`config.mk`:
```
export PLATFORM = ihp-sg13g2
export DESIGN_NAME = alu_issue_stage
export DESIGN_NICKNAME = d
export VERILOG_FILES = /design/src/rtl/alu_issue_stage_pkg.sv /design/src/rtl/alu_issue_stage_flag_gen.sv /design/src/rtl/alu_issue_stage.sv
export SDC_FILE = /design/constraint.sdc
export NUM_CORES = 1
export LEC_CHECK = 0
export ABC_AREA = 1
export BUFFER_PORTS_ARGS = -buffer_cell sg13g2_buf_1
export CORE_AREA = 18 18 169 172
export DETAILED_ROUTE_END_ITERATION = 10
export DIE_AREA = 0 0 187 190
export PLACE_DENSITY = 0.87
export RECOVER_POWER = 50
export SKIP_CTS_REPAIR_TIMING = 1
export SKIP_LAST_GASP = 1
export SLEW_MARGIN = 20
export SYNTH_ARGS = -nofsm -noshare
export SYNTH_HDL_FRONTEND = slang
export SYNTH_SLANG_ARGS = --single-unit
```
`constraint.sdc`:
```
create_clock -name clk -period 1.5 [get_ports clk]
set_clock_uncertainty 0.15 [all_clocks]
set_input_delay 0.3 -clock clk [delete_from_list [all_inputs] [get_ports clk]]
set_output_delay 0.3 -clock clk [all_outputs]
set_load 0.005 [all_outputs]
```
`src/rtl/alu_issue_stage_pkg.sv`:
```
// Shared opcode map, flag bit positions and width constants for the ALU issue stage.
package alu_issue_stage_pkg;

    localparam int W    = 16;
    localparam int NOPS = 16;
    localparam int OP_W = 4;

    // Opcode value equals the index of the ALU result slice it selects.
    typedef enum logic [OP_W-1:0] {
        OP_ADD  = 4'd0,   // x + y
        OP_SUB  = 4'd1,   // x - y
        OP_RSUB = 4'd2,   // y - x
        OP_ZERO = 4'd3,   // 0
        OP_ONE  = 4'd4,   // 1
        OP_MONE = 4'd5,   // -1
        OP_NEGX = 4'd6,   // -x
        OP_NEGY = 4'd7,   // -y
        OP_NOTX = 4'd8,   // ~x
        OP_NOTY = 4'd9,   // ~y
        OP_INCX = 4'd10,  // x + 1
        OP_INCY = 4'd11,  // y + 1
        OP_DECX = 4'd12,  // x - 1
        OP_DECY = 4'd13,  // y - 1
        OP_AND  = 4'd14,  // x & y
        OP_OR   = 4'd15   // x | y
    } alu_op_e;

    // Bit positions inside the {V,N,Z} flag vector.
    localparam int FLAG_Z = 0;
    localparam int FLAG_N = 1;
    localparam int FLAG_V = 2;

endpackage

```
`src/rtl/alu_issue_stage_flag_gen.sv`:
```
// Status flag generator: zero, negative and signed overflow of the selected result.
module alu_flag_gen #(
    parameter int W = 16
) (
    input  logic signed [W-1:0] result,
    input  logic        [3:0]   op,
    input  logic signed [W-1:0] x,
    input  logic signed [W-1:0] y,
    output logic        [2:0]   flags
);
    import alu_issue_stage_pkg::*;

    logic sx, sy, sr;

    assign sx = x[W-1];
    assign sy = y[W-1];
    assign sr = result[W-1];

    // Overflow only exists for the add/subtract results; other ops report V=0.
    always_comb begin
        flags         = '0;
        flags[FLAG_Z] = (result == '0);
        flags[FLAG_N] = sr;
        case (op)
            OP_ADD:  flags[FLAG_V] = (sx == sy) && (sr != sx);
            OP_SUB:  flags[FLAG_V] = (sx != sy) && (sr != sx);
            OP_RSUB: flags[FLAG_V] = (sy != sx) && (sr != sy);
            default: flags[FLAG_V] = 1'b0;
        endcase
    end

endmodule

```
`src/rtl/alu_issue_stage.sv`:
```
// Two-stage issue wrapper around the combinational ALU: operand register (p0)
// feeding the ALU, then result/flag register (p1) presented downstream.
module alu_issue_stage #(
    parameter int W    = 16,
    parameter int NOPS = 16
) (
    input  logic              clk,
    input  logic              rst_n,
    input  logic              in_valid,
    output logic              in_ready,
    input  logic [3:0]        in_op,
    input  logic [W-1:0]      in_x,
    input  logic [W-1:0]      in_y,
    output logic [W-1:0]      alu_x,
    output logic [W-1:0]      alu_y,
    input  logic [NOPS*W-1:0] alu_res,
    output logic              out_valid,
    input  logic              out_ready,
    output logic [W-1:0]      out_result,
    output logic [3:0]        out_op,
    output logic [2:0]        out_flags,
    output logic [15:0]       op_count
);
    import alu_issue_stage_pkg::*;

    logic                vld_p0;
    logic [3:0]          op_p0;
    logic signed [W-1:0] x_p0;
    logic signed [W-1:0] y_p0;
    logic signed [W-1:0] sel_res_p0;
    logic [2:0]          flags_p0;
    logic                b_free;
    logic                in_xfer;
    logic                out_xfer;

    assign b_free   = !out_valid || out_ready;
    assign in_ready = !vld_p0 || b_free;
    assign in_xfer  = in_valid && in_ready;
    assign out_xfer = out_valid && out_ready;

    assign alu_x = x_p0;
    assign alu_y = y_p0;

    // ---- stage p0: operand register driving the ALU ----
    // Capture a new op on input transfer; otherwise drain when stage p1 takes ours.
    always_ff @(posedge clk or negedge rst_n) begin
        if (!rst_n) begin
            vld_p0 <= 1'b0;
            op_p0  <= '0;
            x_p0   <= '0;
            y_p0   <= '0;
        end else if (in_xfer) begin
            vld_p0 <= 1'b1;
            op_p0  <= in_op;
            x_p0   <= in_x;
            y_p0   <= in_y;
        end else if (b_free) begin
            vld_p0 <= 1'b0;
        end
    end

    // Pick the ALU result bus addressed by the registered opcode.
    always_comb begin
        sel_res_p0 = '0;
        for (int i = 0; i < NOPS; i++) begin
            if (op_p0 == 4'(i)) sel_res_p0 = alu_res[W*i +: W];
        end
    end

    alu_flag_gen #(.W(W)) u_flag_gen (
        .result (sel_res_p0),
        .op     (op_p0),
        .x      (x_p0),
        .y      (y_p0),
        .flags  (flags_p0)
    );

    // ---- stage p1: registered result presented downstream ----
    // Advance only when the output slot is free so held results stay stable.
    always_ff @(posedge clk or negedge rst_n) begin
        if (!rst_n) begin
            out_valid  <= 1'b0;
            out_result <= '0;
            out_op     <= '0;
            out_flags  <= '0;
        end else if (b_free) begin
            out_valid <= vld_p0;
            if (vld_p0) begin
                out_result <= sel_res_p0;
                out_op     <= op_p0;
                out_flags  <= flags_p0;
            end
        end
    end

    // Count results accepted downstream; wraps naturally at 16 bits.
    always_ff @(posedge clk or negedge rst_n) begin
        if (!rst_n) begin
            op_count <= '0;
        end else if (out_xfer) begin
            op_count <= op_count + 16'd1;
        end
    end

endmodule
```
# Word level (Yosys, flattened, before mapping)
# Cells that the tools add are included.
[word_totals]
ff_bits = 77
out_inout_bits = 73
wordCells = 62
input_bits = 296
[classes]
muxes = 19
add_sub_neg = 1
n_reduce_logical = 13
eq_ne = 20
[ops]
columns = ["op", "n"]
rows = [
  ["two-way mux 16 bit", 16],
  ["== test 4 bit, second input constant", 8],
  ["adder 16 x 1 -> 16 bit, second input constant", 1],
  ["== test 4 x 3 -> 1 bit, second input constant", 4],
  ["logical NOT 16 bit", 1],
  ["== test 4 x 2 -> 1 bit, second input constant", 2],
  ["logical AND 1 bit", 5],
  ["== test 4 x 1 -> 1 bit, second input constant", 1],
  ["logical NOT 4 bit", 1],
  ["!= test 1 bit", 4],
  ["case mux 1 bit (3 select lines)", 1],
  ["logical NOT 1 bit", 2],
  ["logical OR 1 bit", 2],
  ["two-way mux 1 bit", 2],
  ["AND reduction 2 bit", 1],
  ["nonzero test 2 bit", 1],
  ["== test 1 bit", 1],
]

# Longest topological paths before layout
# Gate-level depths: netlist of the first run.
[depth]
word_depth = 20
ltp_mapped = 16

# Cells and area by module
# Synthesis of the first run repeated with hierarchy kept, for this count alone.
[hier_totals]
cells_unflattened = 523
area_unflattened_um2 = 8324.8
[modules_own_cells]
columns = ["mod", "n_inst", "seq_area_each_um2", "area_per_inst_um2", "cells_per_inst"]
rows = [
  ["alu_issue_stage", 1, 3772.1, 8065.3, 497],
  ["alu_flag_gen", 1, 0.0, 259.5, 26],
]

# Least setup slack after synthesis of the first run
# OpenSTA, ideal clock, no wires.
[synth_timing]
path_kind = "input to register"
from = "input out_ready"
to = "register op_count[15]"
arrival_time_ps = 1194
path_stages = 8
setup_slack_ps = 33
path_buffers = 0
required_ps = 1228
cell_sequence = "nand2_2 inv_1 nand4_1 nor3_2 nand3_1 nor3_2 nand3_1 xnor2_1"
[synth_via]
elab_chain_cells = 1
[synth_lines]
columns = ["item", "line", "rtl"]
rows = [
  ["start, declared", "alu_issue_stage.sv:18", "input logic out_ready,"],
  ["logical AND 1 bit", "alu_issue_stage.sv:39", "assign out_xfer = out_valid && out_ready;"],
  ["end signal, assigned", "alu_issue_stage.sv:101", "op_count <= op_count + 16'd1;"],
  ["end, declared", "alu_issue_stage.sv:22", "output logic [15:0] op_count"],
]
# Every way passes these cells.
# A chain may end at the register's enable or synchronous reset.

# Worst setup path in the final report of the first run
[layout_timing]
from = "register op_p0[3]"
to = "register out_flags[2]"
[layout_via]
elab_chain_cells = 20
elab_cells_between_ends = 38
cone_classes = "eq/ne: 17; mux: 17; reduce/logical: 4"
[layout_lines]
columns = ["item", "line", "rtl"]
rows = [
  ["start, declared", "alu_issue_stage.sv:27", "logic [3:0] op_p0;"],
  ["start signal, assigned", "alu_issue_stage.sv:54", "op_p0 <= in_op;"],
  ["logical NOT 4 bit", "alu_issue_stage_flag_gen.sv:24, alu_issue_stage.sv:66", ""],
  ["two-way mux 16 bit (16 in a row)", "alu_issue_stage.sv:66", "if (op_p0 == 4'(i)) sel_res_p0 = alu_res[W*i +: W];"],
  ["!= test 1 bit, on equally long branches", "alu_issue_stage_flag_gen.sv:27, alu_issue_stage_flag_gen.sv:25, alu_issue_stage_flag_gen.sv:26", ""],
  ["logical AND 1 bit, on equally long branches", "alu_issue_stage_flag_gen.sv:27, alu_issue_stage_flag_gen.sv:25, alu_issue_stage_flag_gen.sv:26", ""],
  ["case mux 1 bit (3 select lines) *", "alu_issue_stage_flag_gen.sv:24", "case (op)"],
  ["end signal, assigned", "alu_issue_stage.sv:91", "out_flags <= flags_p0;"],
  ["end, declared", "alu_issue_stage.sv:21", "output logic [2:0] out_flags,"],
]
# Mark *: on every way between the ends. The rest lies on a longest branch, timed or not.

==> results of run 1 <==
[cell families (layout without fill, tap and decap cells)]
family	Yosys count	after routing	share of synthesized area [%]
AO/OA/AOI/OAI	115	115	13.0
XOR/XNOR	11	11	1.80
buffers and inverters	79	605	6.26
flip-flops	76	76	41.9
multiplexers	36	36	7.34
AND/OR/NAND/NOR	319	319	29.7
[cell type report]
cell class / instances / area share (%)
Sequential cell: 76 / 26.6
Inverter: 55 / 2.27
Clock buffer: 17 / 5.35
Timing Repair Buffer: 529 / 31.1
Clock inverter: 4 / 0.155
Multi-Input combinational cell: 481 / 34.5
[path summary, 6_finish.rpt]
path                                        from                       end  slack, ps  cells after the start
min                                     in_x[15]     alu_x[15]$_DFFE_PN0P_         40                      3
max in group asynchronous                  rst_n      alu_x[8]$_DFFE_PN0P_        410                      4
max reg2reg                 op_p0[3]$_DFFE_PN0P_  out_flags[2]$_DFFE_PN0P_       -110                     14
max                         op_p0[3]$_DFFE_PN0P_  out_flags[2]$_DFFE_PN0P_       -110                     14
min reg2reg                out_op[1]$_DFFE_PN0P_     out_op[1]$_DFFE_PN0P_        140                      2
min in group asynchronous                  rst_n  op_count[10]$_DFFE_PN0P_        120                      1
[routing by layer]
layer	vias to the layer above	GRT usage, %
Metal1	3257	-
Metal2	3074	33.4
Metal3	357	20.0
Metal4	10	0.640
Metal5	-	0.0703
[power breakdown]
part	internal, mW	total, mW	switching, mW
combinational	0.986	2.03	1.04
sequential	3.33	3.53	0.203
clock	1.60	2.27	0.667
total	5.92	7.83	1.91
[state kept, by name (all words and copies together) (netlist names)]
name,count
alu_x,16
alu_y,16
op_count,16
out_result,15
op_p0,4
out_op,4
out_flags,3
out_valid,1
vld_p0,1
[layout by cell type (no fill, tap or decap), drive strengths merged]
cell type,n
o21ai,28
xor2,4
xnor2,7
a21oi,27
nand4,15
a221oi,2
nand3,21
mux2,36
inv,59
and2,8
nand2b,2
nor3,14
nor4,3
nor2,75
nand2,123
buf,546
dfrbpq,76
nor2b,58
a22oi,58
[per-stage QoR]
| stage | setup TNS (ps) | instance area [µm²] |
|---|---|---|
| after floorplan | 0 | 8900 |
| after global placement | -322 | 12700 |
| after detailed placement | -754 | 12700 |
| after CTS | -966 | 13400 |
| after global routing | -797 | 14000 |
| final | -339 | 14000 |
[critical path, stage by stage (launching register included)]
cell and delay [ps]:
dfrbpq_2 210, buf_1 100, nand2_2 100, nor2_2 190
inv_1 80, nor2b_1 60, nor2_1 50, nor2b_2 90
nand2_2 50, nor2_2 50, buf_8 80, buf_8 70
nand2_1 30, nand3_1 90, a21oi_1 80
==> results.yml, run 1 <==
status:
  status: "finished, violations left"
  violations: "max-fanout violations, negative setup slack"
placed_design:
  io_buffers: 368
  place_ws_ps: -208
  dpl.cell_count: 1118
  place.gp.congestion: 0.633
  dp_hpwl_um: 32100
global_route:
  grt_pass1_vias: 6643
  antenna_found_initial: 0
  gr-total-overflow: 0
  grt_pass1_wl_um: 51200
  track_usage_pct: 13.2
  grt_max_degree: 17
timing:
  whs_ps: 42.5
  max_slew_margin_pct: 90.2
  tightestPinTransition_ps: 246
  period_share_pct: 108
  setup_violations: 5
  rsz0062_at_grt: "yes"
  hold_violations: 0
  slew_violations: 0
  fin_crit_ps: 1610
  timing.fmax_mhz: 619
  worst_slack_ps: -115
  fanout_violations: 1
synth:
  yosysMostFrequentCell: "nand2_1"
  synth.area.top_cells: "dfrbpq_1 42%, nand2_1 9.5%, mux2_1 7.3%, a22oi_1 7.1%, nor2b_1 5.9%"
  synth_common_cells: "117 x nand2_1, 76 x dfrbpq_1, 66 x nor2_1"
  syn_nets: 932
  netlist_instances: 636
  avgSynthCellArea_um2: 14.0
  yosys.area.top_type: "dfrbpq_1"
  synth-seq-cells: 76
  synthFlopType: "dfrbpq_1"
  synth_seq_area_share_pct: 41.9
  synthDistinctLibCells: 26
  synth_top_area_share_pct: 41.9
  syn_area_um2: 8900
  yosysWarnings: 1
drt:
  wire_per_inst_um: 31.9
  ant_nets: 0
  highest_layer: "Metal5"
  dr_total_vias: 6698
  dr_wl_metal3_um: 15200
  routed_wl_um: 37100
  wl_metal2_um: 19400
  first_pass_iters: 5
  viasPerCell: 5.76
  wl_metal4_um: 2420
  drt_iter0_markers: 451
  drc_errors: 0
critical_path:
  worst-endpoint-required_ps: 1510
  critical_path_arrival_ps: 1630
  crit_type: "register to register"
  end_kind: "register"
  cp-start-kind: "register"
  path_max_fanout: 5
clock_network:
  cts_tree: "built"
  clock-root-buffer: "buf_8"
  numCtsBuffers: 17
  clk-insertion-delay-late_ps: 280
  cts_max_level: 4
  clock_path_buffers: 2
  clkSlewWorstSetupHoldPaths_ps: 30
  cts.sinks: 76
die:
  die_h_um: 190
  nWellTaps: 0
  core_area_um2: 22800
  die_w_um: 187
  fp.dieArea_um2: 35500
  rows: 40
  boundaryPins: 369
  initial_utilization_pct: 39.0
min_path:
  min_path_type: "input port to register"
cells_and_area:
  seq_area_um2: 3730
  n_antenna_cell: 0
  final_core_util_pct: 61.5
  layout.cells.non_filler: 1162
  multiInputGateArea_um2: 4830
  final_nets: 1456
  area_delta_synth_final_pct: 57.4
  drive_gt1_share_pct: 13.5
  fillers: 1269
run:
  max_cap_viol_count: 0
power_and_ir_drop:
  peakVddDrop_mv: 21.6
  power_mw: 7.83
  p_leak_nw: 645
  p_per_area_nw_per_um2: 559
Power figures use the tool's default switching activity.
==> inputs of run 2 (changes only) <==
--- a/config.mk
+++ b/config.mk
@@ -7,9 +7,9 @@
 export LEC_CHECK = 0
 export ABC_AREA = 1
 export BUFFER_PORTS_ARGS = -buffer_cell sg13g2_buf_1
-export CORE_AREA = 18 18 169 172
+export CORE_AREA = 18 18 212 138
 export DETAILED_ROUTE_END_ITERATION = 10
-export DIE_AREA = 0 0 187 190
+export DIE_AREA = 0 0 230 156
 export PLACE_DENSITY = 0.87
 export RECOVER_POWER = 50
 export SKIP_CTS_REPAIR_TIMING = 1
==> constraint.sdc (replaced) <==
create_clock -name clk -period 1.5 [get_ports clk]
set_clock_uncertainty 0.15 [all_clocks]
set_input_delay 0.15 -clock clk [delete_from_list [all_inputs] [get_ports clk]]
set_output_delay 0.15 -clock clk [all_outputs]
set_load 0.005 [all_outputs]
==> run 2 against run 1 <==
The run still ends with max-fanout violations, negative setup slack unresolved. Total power fell by 0.14%. Non-clock buffer count rose by 35. Cell count rose by 3.0%. Critical path depth rose by 1. Core utilization rose by 2.0 points. Die area rose by 0.99%. Flip-flop and latch count did not move. Combinational power barely moved. Maximum frequency fell by 4.4%. Worst setup slack got worse by 74 ps. Cell area rose by 2.6%. Largest power group unchanged.
==> results.yml, run 2 (synthesis results as in run 1) <==
drt:
  wire_per_inst_um: 32.3
  routed_wl_um: 38700
  drt_iter0_markers: 502
  ant_nets: 0
  first_pass_iters: 4
  viasPerCell: 5.83
  drc_errors: 0
  dr_total_vias: 6976
die:
  rows: 31
  boundaryPins: 369
  die_h_um: 156
  core_area_um2: 22700
  fp.dieArea_um2: 35900
  initial_utilization_pct: 39.2
  die_w_um: 230
  nWellTaps: 0
min_path:
  hp-start: "in_valid"
  min_path_type: "input port to register"
timing:
  worst_slack_ps: -189
  slew_violations: 0
  hold_violations: 0
  fanout_violations: 1
  period_share_pct: 113
  timing.fmax_mhz: 592
  setup_violations: 7
  tightestPinTransition_ps: 245
  max_slew_margin_pct: 90.2
  rsz0062_at_grt: "yes"
  tns_ps: -610
  fin_crit_ps: 1690
clock_network:
  cts_tree: "built"
  clkSlewWorstSetupHoldPaths_ps: 30
  cts.sinks: 76
  clk-insertion-delay-late_ps: 290
  numCtsBuffers: 17
  clock-root-buffer: "buf_8"
  cts_max_level: 4
  clock_path_buffers: 2
critical_path:
  end_kind: "register"
  worst-endpoint-required_ps: 1520
  critical_path_arrival_ps: 1710
  startpoint: "op_p0[1]$_DFFE_PN0P_"
  r2r-start: "op_p0[1]$_DFFE_PN0P_"
  path_max_fanout: 8
  crit_type: "register to register"
  cp-start-kind: "register"
status:
  status: "finished, violations left"
  violations: "max-fanout violations, negative setup slack"
global_route:
  grt_pass1_vias: 6685
  track_usage_pct: 13.3
  gr-total-overflow: 0
  grt_pass1_wl_um: 52100
  antenna_found_initial: 0
  grt_max_degree: 17
cells_and_area:
  mostFrequentLayoutCells: "478 x buf_1, 101 x nand2_1, 72 x dfrbpq_1, 58 x a22oi_1, 57 x nor2b_1"
  final_common_cell: "buf_1"
  design_area_um2: 14400
  final_nets: 1491
  fillers: 1207
  n_antenna_cell: 0
  drive_gt1_share_pct: 12.2
  area_delta_synth_final_pct: 61.6
power_and_ir_drop:
  swShare_pct: 24.6
  p_leak_nw: 621
  seqPwrFrac_pct: 45.1
  clkPwrFrac_pct: 28.9
  p_int_mw: 5.89
  p_per_area_nw_per_um2: 544
  p_comb_share_pct: 26.0
  peakVddDrop_mv: 15.9
  power_switching_mw: 1.92
placed_design:
  place.gp.congestion: 0.675
  dp_hpwl_um: 32700
  post_dp_cell_area_um2: 12400
  io_buffers: 368
run:
  max_cap_viol_count: 0
## run 2: routing by layer
layer | GRT usage [%] | routed length, µm | vias to the layer above
Metal5 | 0.195 | 479 | -
Metal4 | 0.308 | 2790 | 24
Metal3 | 22.0 | 16500 | 425
Metal2 | 31.6 | 19000 | 3202
Metal1 | - | - | 3325
## run 2: final cells by class
cell class	instances	area, µm²	share of cell area [%]
sequential	76	3730	26.0
inverter	55	316	2.20
timing repair buffer	564	4700	32.7
multi-input combinational	481	4860	33.8
clock inverter	4	21.8	0.151
clock buffer	17	749	5.21
## run 2: stage by stage
step / cells / setup slack (ps) / power, mW / hold slack, ps / utilization (%)
floorplan: 636 / 71.9 / 4.31 / 97.0 / -
global placement: 1110 / -206 / 5.27 / 118 / 54.9
detailed placement: 1110 / -250 / 5.33 / 132 / 54.9
CTS: 1131 / -240 / 7.60 / -125 / 58.3
global route: 1197 / -273 / 8.17 / 44.3 / 63.4
finish: 1197 / -189 / 7.82 / 26.9 / 63.4
## run 2: worst max-delay path, stage by stage, from the launching register on
cell and delay [ps]:
dfrbpq_2 230, inv_2 50, nand2_1 100, nor2_2 120, buf_4 130, nand2_1 70, o21ai_1 60, nor2b_1 90
nand3_1 110, nor2_2 90, nand2_1 80, nor2_2 80, nand2_2 50, nor2b_1 60, nand2_1 60, nand2_1 30
## run 2: power groups by stage
stage                     registers, mW  clock network (mW)  logic (mW)
after floorplan                    3.52                   0       0.793
after detailed placement           3.55                   0        1.78
after global routing               3.57                2.38        2.22
final                              3.52                2.26        2.03
after global placement             3.53                   0        1.75
after CTS                          3.53                2.28        1.79
## run 2: worst paths after layout
check	endpoint	slack, ps	depth (start not counted)
setup / recovery	out_flags[0]$_DFFE_PN0P_	-190	15
hold / removal	vld_p0$_DFFE_PN0P_	30	3
setup reg to reg	out_flags[0]$_DFFE_PN0P_	-190	15
hold reg to reg	out_op[1]$_DFFE_PN0P_	140	2
max in group asynchronous	alu_x[11]$_DFFE_PN0P_	660	3
min in group asynchronous	out_result[12]$_DFFE_PN0P_	140	2
